===== config.mk =====
export PLATFORM = asap7
export DESIGN_NAME = seq_pattern_gen_flat
export DESIGN_NICKNAME = d
export VERILOG_FILES = /design/src/rtl/seq_pattern_gen_if.sv /design/src/rtl/seq_pattern_gen.sv /design/src/flat_wrapper.sv
export SDC_FILE = /design/constraint.sdc
export NUM_CORES = 1
export LEC_CHECK = 0
export BUFFER_PORTS_ARGS = -buffer_cell BUFx2_ASAP7_75t_R
export CAP_MARGIN = 15
export CELL_PAD_IN_SITES_DETAIL_PLACEMENT = 1
export CELL_PAD_IN_SITES_GLOBAL_PLACEMENT = 1
export CORE_MARGIN = 0.75
export CORE_UTILIZATION = 42
export CORNER = TC
export DETAILED_ROUTE_END_ITERATION = 10
export PLACE_DENSITY_LB_ADDON = 0.1
export SLEW_MARGIN = 0
export SYNTH_ARGS = -nofsm -noshare
export SYNTH_HDL_FRONTEND = slang
export SYNTH_SLANG_ARGS = --single-unit

===== constraint.sdc =====
# times in ps, capacitances in fF
create_clock -name clk -period 275 [get_ports clk]
set_input_delay 55 -clock clk [delete_from_list [all_inputs] [get_ports clk]]
set_output_delay 55 -clock clk [all_outputs]
set_load 0.5 [all_outputs]

===== src/rtl/seq_pattern_gen_if.sv =====
// Request/stream interface of the 2-bit symbol pattern generator.
// The master side issues burst requests and consumes the symbol stream.
// The slave side is the generator itself.
interface seq_pattern_gen_if #(
  parameter int CW = 4,
  parameter int FW = 4
);
  logic          start;
  logic          abort;
  logic [CW-1:0] len1;
  logic [CW-1:0] len2;
  logic [CW-1:0] len3;
  logic [FW-1:0] frames;
  logic [1:0]    num;
  logic          busy;
  logic          done;

  modport master (
    output start, abort, len1, len2, len3, frames,
    input  num, busy, done
  );

  modport slave (
    input  start, abort, len1, len2, len3, frames,
    output num, busy, done
  );
endinterface


===== src/rtl/seq_pattern_gen.sv =====
// Symbol pattern generator feeding the 01->10->11 sequence detector.
// A start request emits one or more frames of 01 x L1, 10 x L2, 11 x L3,
// optionally separated by GAP_LEN idle 00 symbols. All outputs are registered.
module seq_pattern_gen #(
  parameter int CW      = 4,
  parameter int FW      = 4,
  parameter int GAP_LEN = 2
) (
  input logic             clk,
  input logic             rst_n,
  seq_pattern_gen_if.slave bus
);

  typedef enum logic [2:0] {
    IDLE,
    P1,
    P2,
    P3,
    GAP
  } state_t;

  // Gap counter wide enough to hold GAP_LEN-1; one bit minimum so the
  // no-gap build still has a legal (unused) register.
  localparam int GW = (GAP_LEN > 1) ? $clog2(GAP_LEN) : 1;

  localparam logic [1:0] SYM_IDLE = 2'b00;
  localparam logic [1:0] SYM_P1   = 2'b01;
  localparam logic [1:0] SYM_P2   = 2'b10;
  localparam logic [1:0] SYM_P3   = 2'b11;

  state_t        state;
  logic [CW-1:0] l1_q;
  logic [CW-1:0] l2_q;
  logic [CW-1:0] l3_q;
  logic [CW-1:0] ph_cnt;
  logic [FW-1:0] frm_cnt;
  logic [GW-1:0] gap_cnt;
  logic [1:0]    num_q;
  logic          busy_q;
  logic          done_q;

  // A zero length would mean an empty phase; treat it as one symbol.
  function automatic logic [CW-1:0] fix_len(input logic [CW-1:0] v);
    return (v == '0) ? CW'(1) : v;
  endfunction

  function automatic logic [FW-1:0] fix_frm(input logic [FW-1:0] v);
    return (v == '0) ? FW'(1) : v;
  endfunction

  // Burst sequencer: phase/frame/gap counting with registered symbol outputs.
  // NOTE: state and outputs update together with non-blocking assignments so
  // every register sees the pre-edge values; the async reset branch clears
  // every register, so nothing powers up undefined.
  always_ff @(posedge clk or negedge rst_n) begin
    if (!rst_n) begin
      state   <= IDLE;
      l1_q    <= '0;
      l2_q    <= '0;
      l3_q    <= '0;
      ph_cnt  <= '0;
      frm_cnt <= '0;
      gap_cnt <= '0;
      num_q   <= SYM_IDLE;
      busy_q  <= 1'b0;
      done_q  <= 1'b0;
    end else begin
      done_q <= 1'b0;
      if (bus.abort) begin
        // Cancel wins over everything, including a start while idle.
        state  <= IDLE;
        num_q  <= SYM_IDLE;
        busy_q <= 1'b0;
      end else begin
        case (state)
          IDLE: begin
            if (bus.start) begin
              l1_q    <= fix_len(bus.len1);
              l2_q    <= fix_len(bus.len2);
              l3_q    <= fix_len(bus.len3);
              frm_cnt <= fix_frm(bus.frames);
              ph_cnt  <= fix_len(bus.len1) - 1'b1;
              state   <= P1;
              num_q   <= SYM_P1;
              busy_q  <= 1'b1;
            end
          end

          P1: begin
            if (ph_cnt == '0) begin
              ph_cnt <= l2_q - 1'b1;
              state  <= P2;
              num_q  <= SYM_P2;
            end else begin
              ph_cnt <= ph_cnt - 1'b1;
            end
          end

          P2: begin
            if (ph_cnt == '0) begin
              ph_cnt <= l3_q - 1'b1;
              state  <= P3;
              num_q  <= SYM_P3;
            end else begin
              ph_cnt <= ph_cnt - 1'b1;
            end
          end

          P3: begin
            if (ph_cnt == '0) begin
              frm_cnt <= frm_cnt - 1'b1;
              if (frm_cnt == FW'(1)) begin
                state  <= IDLE;
                num_q  <= SYM_IDLE;
                busy_q <= 1'b0;
                done_q <= 1'b1;
              end else if (GAP_LEN > 0) begin
                gap_cnt <= GW'(GAP_LEN - 1);
                state   <= GAP;
                num_q   <= SYM_IDLE;
              end else begin
                ph_cnt <= l1_q - 1'b1;
                state  <= P1;
                num_q  <= SYM_P1;
              end
            end else begin
              ph_cnt <= ph_cnt - 1'b1;
            end
          end

          GAP: begin
            if (gap_cnt == '0) begin
              ph_cnt <= l1_q - 1'b1;
              state  <= P1;
              num_q  <= SYM_P1;
            end else begin
              gap_cnt <= gap_cnt - 1'b1;
            end
          end

          default: begin
            state  <= IDLE;
            num_q  <= SYM_IDLE;
            busy_q <= 1'b0;
          end
        endcase
      end
    end
  end

  assign bus.num  = num_q;
  assign bus.busy = busy_q;
  assign bus.done = done_q;

endmodule


===== src/flat_wrapper.sv =====
// flat-port wrapper written by rule: the top's interface ports become plain ports
module seq_pattern_gen_flat 
#(
  parameter int CW      = 4,
  parameter int FW      = 4,
  parameter int GAP_LEN = 2
)
  (clk, rst_n, bus_start, bus_abort, bus_len1, bus_len2, bus_len3, bus_frames, bus_num, bus_busy, bus_done);
  seq_pattern_gen_if #(.CW(CW), .FW(FW)) bus_i ();
  input logic clk;
  input logic rst_n;
  input wire logic [$bits(bus_i.start)-1:0] bus_start;
  input wire logic [$bits(bus_i.abort)-1:0] bus_abort;
  input wire logic [$bits(bus_i.len1)-1:0] bus_len1;
  input wire logic [$bits(bus_i.len2)-1:0] bus_len2;
  input wire logic [$bits(bus_i.len3)-1:0] bus_len3;
  input wire logic [$bits(bus_i.frames)-1:0] bus_frames;
  output wire logic [$bits(bus_i.num)-1:0] bus_num;
  output wire logic [$bits(bus_i.busy)-1:0] bus_busy;
  output wire logic [$bits(bus_i.done)-1:0] bus_done;
  assign bus_i.start = bus_start;
  assign bus_i.abort = bus_abort;
  assign bus_i.len1 = bus_len1;
  assign bus_i.len2 = bus_len2;
  assign bus_i.len3 = bus_len3;
  assign bus_i.frames = bus_frames;
  assign bus_num = bus_i.num;
  assign bus_busy = bus_i.busy;
  assign bus_done = bus_i.done;
  seq_pattern_gen #(.CW(CW), .FW(FW), .GAP_LEN(GAP_LEN)) u_core (.clk(clk), .rst_n(rst_n), .bus(bus_i));
endmodule

# == Word-level counts from Yosys, hierarchy flattened ==
# Cells that the tools add are included.
# word_totals
reg_bits,28
output_inout_bits,4
elab_cells,92
# classes
n_addsub,7
eq_ne,17
mux,41
n_bitwise,1
n_reduce_logical,16
# ops
op,count
$mux W4,11
$sub A4 B1 Y4 const B,6
$mux W3,7
$logic_not A4 Y1,5
$pmux W4 S5,1
$pmux W3 S5,1
$mux W2,6
$ne A3 B2 Y1 const B,4
$reduce_and A4 Y1,3
$mux W1,11
$pmux W2 S5,1
$reduce_and A5 Y1,2
$ne A2 B2 Y1 const B,4
$pmux W4 S2,1
$eq A3 B2 Y1 const B,2
$ne A3 B3 Y1 const B,2
$reduce_bool A5 Y1,1
$eq A4 B1 Y1 const B,1
$ne A2 B1 Y1 const B,2
$reduce_bool A2 Y1,2
$eq A3 B1 Y1 const B,1
$eq A3 B3 Y1 const B,1
$logic_not A3 Y1,1
$pmux W1 S3,1
other kinds (5),5

# == Depth between registers and ports, before layout ==
# Gate-level depths: netlist of run 1.
# logic_depth
depth_word,5
ltp_mapped,8

# == Worst setup path after synthesis of run 1 ==
# OpenSTA, ideal clock, no wires.
# synth_path
path_kind,reg-to-reg
start,register u_core.state[1]
end,register u_core.frm_cnt[1]
setup_time_ps,18.9
arrival_time_ps,260.5
required_time_ps,256.1
path_slack_ps,-4.3
path_stages_with_launch,9
synth_period_minus_slack_ps,279.3
path_cell_list,DFFASRHQNx1 -> BUFx3 -> INVx2 -> AND3x1 -> NAND2x1 -> OA211x2 -> BUFx3 -> OAI21x1 -> AO22x2
# synth_via
elab_chain_len,3
# synth_lines
item,line,text
from (decl),seq_pattern_gen.sv:31,state_t state;
from (signal assigned),seq_pattern_gen.sv:57,state <= IDLE;
from (signal assigned),seq_pattern_gen.sv:71,state <= IDLE;
from (signal assigned),seq_pattern_gen.sv:83,state <= P1;
$eq A3 B2 Y1 / $logic_not A3 Y1 (equally long branches),seq_pattern_gen.sv:75,case (state)
"$ne A2 B1 Y1 (no line), or another cell as far along",n/a,
$reduce_and A4 Y1 (no line),n/a,
to (signal assigned),seq_pattern_gen.sv:81,frm_cnt <= fix_frm(bus.frames);
to (signal assigned),seq_pattern_gen.sv:111,frm_cnt <= frm_cnt - 1'b1;
to (decl),seq_pattern_gen.sv:36,logic [FW-1:0] frm_cnt;
# Several ways; a longest one is shown, not always the timed one.
# A chain may end at the register's enable or synchronous reset.

# == Worst setup path in the final report of run 1 ==
# layout_path
start,register u_core.state[0]
end,register u_core.ph_cnt[3]
# layout_via
elab_chain_len,3
# layout_lines
item,line,text
"$eq A3 B1 Y1, or another cell as far along",seq_pattern_gen.sv:75,
$reduce_bool A5 Y1 (no line) / $ne A2 B2 Y1 (equally long branches),n/a,
$reduce_and A5 Y1 (no line),n/a,
to (signal assigned),seq_pattern_gen.sv:82,ph_cnt <= fix_len(bus.len1) - 1'b1;
to (signal assigned),seq_pattern_gen.sv:91,ph_cnt <= l2_q - 1'b1;
to (signal assigned),seq_pattern_gen.sv:95,ph_cnt <= ph_cnt - 1'b1;
to (decl),seq_pattern_gen.sv:35,logic [CW-1:0] ph_cnt;
# Several ways; a longest one is shown, not always the timed one.

==> results.sh, run 1 <==
export IMPL_crit_start="u_core.state[0]"
export IMPL_crit_type="register to register"
export IMPL_gp_congestion=0.558
export IMPL_yosysUniqueCellTypes=31
export IMPL_ir_worst_vdd_v=0.00214
export IMPL_syn_inst=200
export IMPL_vias=2073
export IMPL_hold_class="input pin to async pin"
export IMPL_clockBufferDepth=2
export IMPL_leakagePower_uw=0.0240
export IMPL_status="complete, but fails checks"
export IMPL_ys_seq_area_share_pct=37.3
export IMPL_multi_input_area_um2=14.8
export IMPL_syn_area_per_cell_um2=0.132
export IMPL_syn2layout_area_growth_pct=23.6
export IMPL_clk_pin_slew_ps=45
export IMPL_path_cells="AND2x4 -> AO221x1 -> AO22x2 -> OR5x1 -> AO32x1 -> AO21x2"
export IMPL_die_x_um=9.43
export IMPL_grt_max_degree=27
export IMPL_r2r_start="u_core.state[0]"
export IMPL_fillers=466
export IMPL_hpwl_um=430
export IMPL_wl_m3_um=265
export IMPL_max_freq_mhz=3580
export IMPL_violations="setup timing"
export IMPL_overflow=0
export IMPL_die_h_um=9.43
export IMPL_max_stage_delay_ps=84
export IMPL_maxSlewViolCount=0
export IMPL_power_density_nw_per_um2=11100
export IMPL_holdWs_ps=13.1
export IMPL_routed_wl_um=553
export IMPL_grt_pass1_vias=2005
export IMPL_cts_tree="done"
export IMPL_drive_above_1_share_pct=36.7
export IMPL_first_pass_iters=2
export IMPL_drc_errors=0
export IMPL_grt_use_total_pct=8.10
export IMPL_initial_core_util_pct=42.8
export IMPL_drt_initial_drc_count=38
export IMPL_crit_end="u_core.ph_cnt[3]"
export IMPL_numCtsBuffers=3
export IMPL_r2r_end="u_core.ph_cnt[3]"
export IMPL_synth_cell_area_um2=26.4
export IMPL_max_slew_margin_pct=63.0
export IMPL_synth_area_top_cells="DFFASRHQNx1 (37%), AO21x1 (6.3%), NOR2x1 (5.0%)"
export IMPL_cp_arrival_ps=330
export IMPL_ant_nets=0
export IMPL_ctsRootBufferMaster="BUFx2"
export IMPL_place_ws_ps=-1.37
export IMPL_finalHoldViolCount=0
export IMPL_route_m4_wl_um=41
export IMPL_crit_family="compound AO/OA/AOI/OAI gates"
export IMPL_yosysWarnings=1
export IMPL_cts_hold_buf=0
export IMPL_fin_ws_ps=-3.97
export IMPL_crit_required_ps=326
export IMPL_r2r_slack_ps=-4
export IMPL_rr_worst_depth=6
export IMPL_cp_end_kind="register"
export IMPL_numPortBuffers=23
export IMPL_clock_latency_ps=51
export IMPL_crit_cells=6
export IMPL_grt_first_pass_wirelength_um=912
export IMPL_regArea_um2=9.86
export IMPL_max_cap_violations=0
export IMPL_tightest_slew_ps=118
export IMPL_m2_length_um=235
export IMPL_fin_crit_sh_pct=101
export IMPL_post_route_min_period_ps=279
export IMPL_crit_fanout=5
export IMPL_synth_top_cell_by_area="DFFASRHQNx1"
export IMPL_cpMaxStageDelayCell="DFFASRHQNx1"
export IMPL_path_buf_inv=0
export IMPL_io_pins=24
export IMPL_wl_per_cell_um=1.72
export IMPL_worst_setup_path_start_kind="register"
export IMPL_grt_setup_unrepaired="yes"
export IMPL_htree_levels=1
export IMPL_avgViaCountPerCell=6.44
export IMPL_yosysTopAreaCellShare_pct=37.3
export IMPL_num_nets_final=286
export IMPL_die_area_um2=88.9
export IMPL_ys_ff_latch=26
export IMPL_finalSetupViolations=3
export IMPL_rows=29
export IMPL_num_antenna_cells=0
export IMPL_core_region_area_um2=61.7
export IMPL_finClkSkew_ps=5.06
export IMPL_clock_sinks=26
export IMPL_mostFrequentLayoutCells="BUFx2 (26), DFFASRHQNx1 (26), TIEHIx1 (26)"
## Yosys cell counts
library cell and number:
AND2x2 10, AND2x4 1, AND3x1 13, AND3x2 1
AND4x1 3, AO21x1 19, AO21x2 1, AO221x1 2
AO22x1 1, AO22x2 3, AO32x1 5, AOI21x1 11
BUFx2 6, BUFx3 5, BUFx6f 1, DFFASRHQNx1 26
INVx1 15, INVx2 3, NAND2x1 10, NOR2x1 15
OA211x2 4, OA21x2 10, OA33x2 1, OAI21x1 6
OR2x2 1, OR3x1 14, OR4x1 2, OR5x1 1
TIEHIx1 1, XNOR2x2 7, XOR2x2 2
## registers in the layout, indices dropped and copies added (netlist names)
| name | count |
|---|---|
| u_core.bus.done | 1 |
| u_core.ph_cnt | 4 |
| u_core.l1_q | 4 |
| u_core.state | 3 |
| u_core.l3_q | 4 |
| u_core.l2_q | 4 |
| u_core.bus.busy | 1 |
| u_core.frm_cnt | 4 |
| u_core.gap_cnt | 1 |
## repair_timing
action / CTS / global route
endpoints found under the hold margin: 0 / 0
pin swaps: 5 / 2
setup buffers: 3 / 0
gates resized for setup: 5 / 2
setup endpoints to repair: 6 / 8
## area by class of cell
class | count | area share [%]
Clock buffer | 3 | 0.670
Inverter | 18 | 2.68
Multi-Input combinational cell | 143 | 45.4
Sequential cell | 26 | 30.2
Tap cell | 58 | 5.18
Tie cell | 26 | 3.48
Timing Repair Buffer | 48 | 12.4
## through the flow
stage          std cells  util [%]  TNS [ps]  total power (uW)  cell area [um^2]
2_1_floorplan        225         -         0               280              27.6
3_3_place_gp         316      51.7         0               316              31.9
3_5_place_dp         316      51.7     -1.55               318              31.9
4_1_cts              322      52.8     -3.86               364              32.6
5_1_grt              322      52.9     -45.3               377              32.6
6_report             322      52.9     -4.81               362              32.6
## kinds of logic after synthesis
family | synth area share (%)
xor+xnor | 5.47
buf+inv | 7.01
compound gates | 25.8
other cells | 0.166
flops | 37.3
simple gates | 24.2
## routing by layer
metal	part of all wire (%)	GRT usage [%]	vias up
M1	-	-	800
M2	42	19.9	1170
M3	48	15.9	87
M4	7.4	1.73	16
M5	2.0	1.76	0
M6	0	0	0
M7	0	0	-
## how the worst min path moves through the flow
| stage | startpoint | endpoint | slack, ps | depth (start not counted) |
|---|---|---|---|---|
| 3_3_place_gp | u_core.bus.busy | u_core.bus.busy | 57 | 1 |
| 4_1_cts | bus_abort | u_core.state[2] | 14 | 2 |
| 6_report | rst_n | u_core.frm_cnt[1] | 13 | 1 |
| 3_5_place_dp | u_core.bus.busy | u_core.bus.busy | 57 | 1 |
| 5_1_grt | bus_len1[2] | u_core.l1_q[2] | 13 | 2 |
| 2_1_floorplan | rst_n | u_core.bus.busy | 34 | 0 |
## where the power goes
part           leakage (uW)  total [uW]  internal [uW]  switching (uW)
combinational        0.0192         164           94.2            69.9
clock              0.000205        45.4           11.5            33.9
sequential          0.00455         153            127            25.7
total                0.0240         362            233             129
Note: power is estimated with default switching activity, not from simulation.
==> run 2: changes to the inputs <==
Settings changed: CTS_CLUSTER_DIAMETER from default to 10, SETUP_SLACK_MARGIN from default to 50.0.
==> run 2 against run 1 <==
Compared with the run above:
- the run still ends with setup timing unresolved
- combinational power rose by 12%
- setup slack improved by 3.3 ps
- sequential power hardly changed
- non-clock buffer count up 11
- register-to-register slack gained 3 ps
- sequential share of layout area decreased by 2.2 points
- via count grew 3.5%
- clock power is 4% lower
- routed wire length grew 7.4%
- die area is the same
- final cell count rose by 3.7%
- highest routed layer unchanged
==> results.sh, run 2 (same netlist as run 1, synthesis figures left out) <==
export IMPL_hold_class="input pin to async pin"
export IMPL_ir_worst_vdd_v=0.00244
export IMPL_fin_area_um2=35.2
export IMPL_tightest_slew_ps=118
export IMPL_routed_wl_um=594
export IMPL_syn2layout_area_growth_pct=33.3
export IMPL_vias=2146
export IMPL_drt_initial_drc_count=46
export IMPL_power_density_nw_per_um2=10800
export IMPL_drc_errors=0
export IMPL_grt_use_total_pct=8.57
export IMPL_worst_setup_path_start_kind="register"
export IMPL_ant_nets=0
export IMPL_crit_required_ps=325
export IMPL_die_x_um=9.43
export IMPL_avgViaCountPerCell=6.43
export IMPL_m2_length_um=259
export IMPL_num_nets_final=298
export IMPL_grt_pass1_vias=2089
export IMPL_core_region_area_um2=61.7
export IMPL_final_core_util_pct=57.0
export IMPL_overflow=0
export IMPL_fillers=462
export IMPL_r2r_slack_ps=-0.7
export IMPL_htree_levels=1
export IMPL_gp_congestion=0.573
export IMPL_drive_above_1_share_pct=42.4
export IMPL_leakagePower_uw=0.0297
export IMPL_grt_max_degree=27
export IMPL_first_pass_iters=4
export IMPL_rr_worst_depth=6
export IMPL_max_cap_violations=0
export IMPL_cp_arrival_ps=326
export IMPL_max_slew_margin_pct=63.2
export IMPL_io_pins=24
export IMPL_cts_tree="done"
export IMPL_finClkSkew_ps=4.34
export IMPL_ctsRootBufferMaster="BUFx2"
export IMPL_die_area_um2=88.9
export IMPL_crit_type="register to register"
export IMPL_r2r_end="u_core.ph_cnt[3]"
export IMPL_power_uw=379
export IMPL_status="complete, but fails checks"
export IMPL_regArea_um2=9.86
export IMPL_initial_core_util_pct=42.8
export IMPL_cp_end_kind="register"
export IMPL_grt_first_pass_wirelength_um=972
export IMPL_clock_sinks=26
export IMPL_numPortBuffers=23
export IMPL_maxSlewViolCount=0
export IMPL_hpwl_um=448
export IMPL_clock_latency_ps=50
export IMPL_die_h_um=9.43
export IMPL_mostFrequentLayoutCells="DFFASRHQNx1 (26), TIEHIx1 (26), BUFx3 (25)"
export IMPL_wl_m3_um=287
export IMPL_crit_fanout=5
export IMPL_rows=29
export IMPL_route_m4_wl_um=33
export IMPL_wl_per_cell_um=1.78
export IMPL_finalSetupViolations=1
export IMPL_finalHoldViolCount=0
export IMPL_num_antenna_cells=0
export IMPL_post_route_min_period_ps=276
export IMPL_fin_ws_ps=-0.660
export IMPL_clk_pin_slew_ps=41
export IMPL_clockBufferDepth=2
export IMPL_place_area_um2=32.3
export IMPL_r2r_start="u_core.state[0]"
export IMPL_multi_input_area_um2=15.7
export IMPL_numCtsBuffers=3
export IMPL_max_freq_mhz=3630
export IMPL_violations="setup timing"
export IMPL_grt_setup_unrepaired="yes"
export IMPL_fin_crit_sh_pct=100
## run 2: cell types whose count changed in the layout (fill, tap and decap cells not counted), sizes merged
cell | before | now
BUF | 51 | 62
AND2 | 11 | 12
## run 2: routing by layer
metal | GRT usage (%) | vias to the layer above | part of all wire (%)
M1 | - | 825 | -
M2 | 21.4 | 1199 | 44
M3 | 16.8 | 103 | 48
M4 | 1.40 | 19 | 5.6
M5 | 1.90 | 0 | 2.4
M6 | 0 | 0 | 0
M7 | 0 | - | 0
## run 2: worst max-delay path, stage by stage, from the launching register on
cell and delay, ps:
DFFASRHQNx1 80, AND2x4 32, AO221x1 34, AO22x2 32
OR5x1 42, AO32x1 30, AO21x2 25
## run 2: power by group
part | switching [uW] | internal (uW)
Clock | 32.1 | 11.5
Sequential | 25.8 | 127
Combinational | 77.4 | 105
## run 2: area by class of cell
type                            instances  area share, %
Timing Repair Buffer                   59           16.2
Tap cell                               58           4.81
Tie cell                               26           3.23
Multi-Input combinational cell        144           44.5
Sequential cell                        26           28.0
Inverter                               18           2.61
Clock buffer                            3          0.621
## run 2: per-stage QoR
step	setup slack, ps	instances	TNS (ps)	hold slack, ps
3_5_place_dp	3.75	315	0	58.8
6_report	-0.660	334	-0.660	15.9
3_3_place_gp	5.47	315	0	57.5
2_1_floorplan	2.26	225	0	33.8
5_1_grt	-3.96	334	-4.42	13.4
4_1_cts	0.834	326	0	16.1
## run 2: how the worst max path moves through the flow
stage                     depth (start not counted)          endpoint       startpoint  slack [ps]
after floorplan                                   7  u_core.ph_cnt[3]  u_core.state[0]           2
after global placement                            6  u_core.ph_cnt[3]  u_core.state[0]           5
after detailed placement                          6  u_core.ph_cnt[3]  u_core.state[0]           4
after CTS                                         6  u_core.ph_cnt[3]  u_core.state[0]         0.8
after global routing                              6  u_core.ph_cnt[3]  u_core.state[1]          -4
final                                             6  u_core.ph_cnt[3]  u_core.state[0]        -0.7
## run 2: repair_timing
item                       in CTS  in global routing
setup buffers                   7                  8
setup endpoints to repair      26                 28
hold endpoints to repair        0                  0
hold buffers                    0                  0
cloned                          1                  0
pin swaps                       5                  9
gates resized for setup        14                 15
==> run 3: changes to the inputs <==
==> constraint.sdc (replaced) <==
# times in ps, capacitances in fF
create_clock -name clk -period 275 [get_ports clk]
set_input_delay 13.75 -clock clk [delete_from_list [all_inputs] [get_ports clk]]
set_output_delay 13.75 -clock clk [all_outputs]
set_load 0.5 [all_outputs]
==> run 3 against run 2 <==
Compared with the run above:
- the run still ends with setup timing unresolved
- power is 1.1% higher
- count of clock-buffer cells in the layout unchanged
- sequential cell count stayed put
- final cell count is 8.7% higher
- combinational power rose by 2%
- critical endpoint unchanged
- largest power group unchanged
==> results.sh, run 3 (same netlist as run 1, synthesis figures left out) <==
export IMPL_status="complete, but fails checks"
export IMPL_violations="setup timing"
export IMPL_multi_input_area_um2=15.7
export IMPL_tightest_slew_ps=117
export IMPL_fin_ws_ps=-0.101
export IMPL_worst_setup_path_start_kind="register"
export IMPL_grt_pass1_vias=2186
export IMPL_io_pins=24
export IMPL_rows=29
export IMPL_avgViaCountPerCell=6.25
export IMPL_finClkSkew_ps=4.84
export IMPL_hpwl_um=448
export IMPL_grt_max_degree=27
export IMPL_drt_initial_drc_count=55
export IMPL_mostFrequentLayoutCells="BUFx2 (53), DFFASRHQNx1 (26), TIEHIx1 (26)"
export IMPL_die_area_um2=88.9
export IMPL_syn2layout_area_growth_pct=40.6
export IMPL_finalHoldViolCount=0
export IMPL_place_ws_ps=3.75
export IMPL_hold_class="input pin to async pin"
export IMPL_routed_wl_um=638
export IMPL_numPortBuffers=23
export IMPL_htree_levels=1
export IMPL_die_x_um=9.43
export IMPL_crit_fanout=5
export IMPL_initial_core_util_pct=42.8
export IMPL_gp_congestion=0.573
export IMPL_crit_required_ps=326
export IMPL_drc_errors=0
export IMPL_post_route_min_period_ps=275
export IMPL_power_uw=383
export IMPL_overflow=0
export IMPL_cp_arrival_ps=326
export IMPL_regArea_um2=9.86
export IMPL_layout_commonest_cell="BUFx2"
export IMPL_ant_nets=0
export IMPL_fillers=486
export IMPL_max_freq_mhz=3640
export IMPL_drive_above_1_share_pct=47.9
export IMPL_clock_latency_ps=50
export IMPL_num_antenna_cells=0
export IMPL_fin_crit_sh_pct=100
export IMPL_numCtsBuffers=3
export IMPL_cts_tree="done"
export IMPL_clock_sinks=26
export IMPL_clk_pin_slew_ps=42
export IMPL_first_pass_iters=4
export IMPL_leakagePower_uw=0.0313
export IMPL_power_density_nw_per_um2=10300
export IMPL_cp_end_kind="register"
export IMPL_core_region_area_um2=61.7
export IMPL_grt_setup_unrepaired="yes"
export IMPL_grt_use_total_pct=9.08
export IMPL_maxSlewViolCount=0
export IMPL_ir_worst_vdd_v=0.00243
export IMPL_clockBufferDepth=2
export IMPL_crit_type="register to register"
export IMPL_num_nets_final=327
export IMPL_ctsRootBufferMaster="BUFx2"
export IMPL_vias=2267
export IMPL_max_slew_margin_pct=63.5
export IMPL_finalSetupViolations=1
export IMPL_max_cap_violations=0
export IMPL_grt_first_pass_wirelength_um=1030
export IMPL_die_h_um=9.43
export IMPL_wl_per_cell_um=1.76
-- run 3: changes by cell type in the layout (fill, tap and decap cells not counted), sizes merged --
cell / previous run / this run
BUF: 62 / 91
-- run 3: final timing paths --
kind                                      start                 to  slack (ps)  cells past startpoint
min in group clk                      bus_abort    u_core.state[2]           7                      4
worst max register to register  u_core.state[0]   u_core.ph_cnt[3]        -0.1                      6
max in group asynchronous                 rst_n    u_core.state[1]         241                      3
worst min register to register  u_core.bus.busy    u_core.bus.busy          56                      1
worst max-delay path            u_core.state[0]   u_core.ph_cnt[3]        -0.1                      6
worst min-delay path                      rst_n  u_core.frm_cnt[2]           6                      3
-- run 3: where the power goes --
group | switching (uW) | internal, uW | total [uW]
sequential | 25.6 | 127 | 153
combinational | 78.8 | 108 | 187
clock | 32.4 | 11.5 | 43.9
total | 137 | 246 | 383
-- run 3: area by class of cell --
cell class / count / share of cell area [%]
timing repair buffer: 88 / 20.7
multi-input combinational: 144 / 42.2
sequential: 26 / 26.5
inverter: 18 / 2.39
tap: 58 / 4.55
clock buffer: 3 / 0.589
tie: 26 / 3.06
-- run 3: routing by layer --
metal	vias up	wire, um	GRT usage (%)
M2	1245	260	21.4
M7	-	0	0
M6	0	0	0
M1	883	-	-
M3	121	323	19.1
M5	0	12	1.71
M4	18	41	1.54
-- run 3: critical path, cell delays in order, from the launching register on --
cell and delay (ps):
DFFASRHQNx1 81, AND2x4 32, AO221x1 34, AO22x2 32, OR5x1 42, AO32x1 30, AO21x2 25
-- run 3: metrics by stage --
step	TNS (ps)	hold WS [ps]	util, %	area (um^2)	std cells
after floorplan	0	-7.41	-	28.1	225
after global placement	0	37.2	52.2	32.3	315
after detailed placement	0	36.9	52.2	32.3	315
after CTS	0	5.23	57.6	35.5	353
after global routing	-4.26	7.22	60.2	37.1	363
final	-0.101	5.61	60.2	37.1	363
-- run 3: timing repair --
action / 4_1_cts / 5_1_grt
endpoints found under the setup margin: 24 / 27
hold buffers: 28 / 0
setup buffers: 6 / 10
pin swaps: 5 / 13
resized for setup: 7 / 18
endpoints found under the hold margin: 45 / 0
cloned: 1 / 0
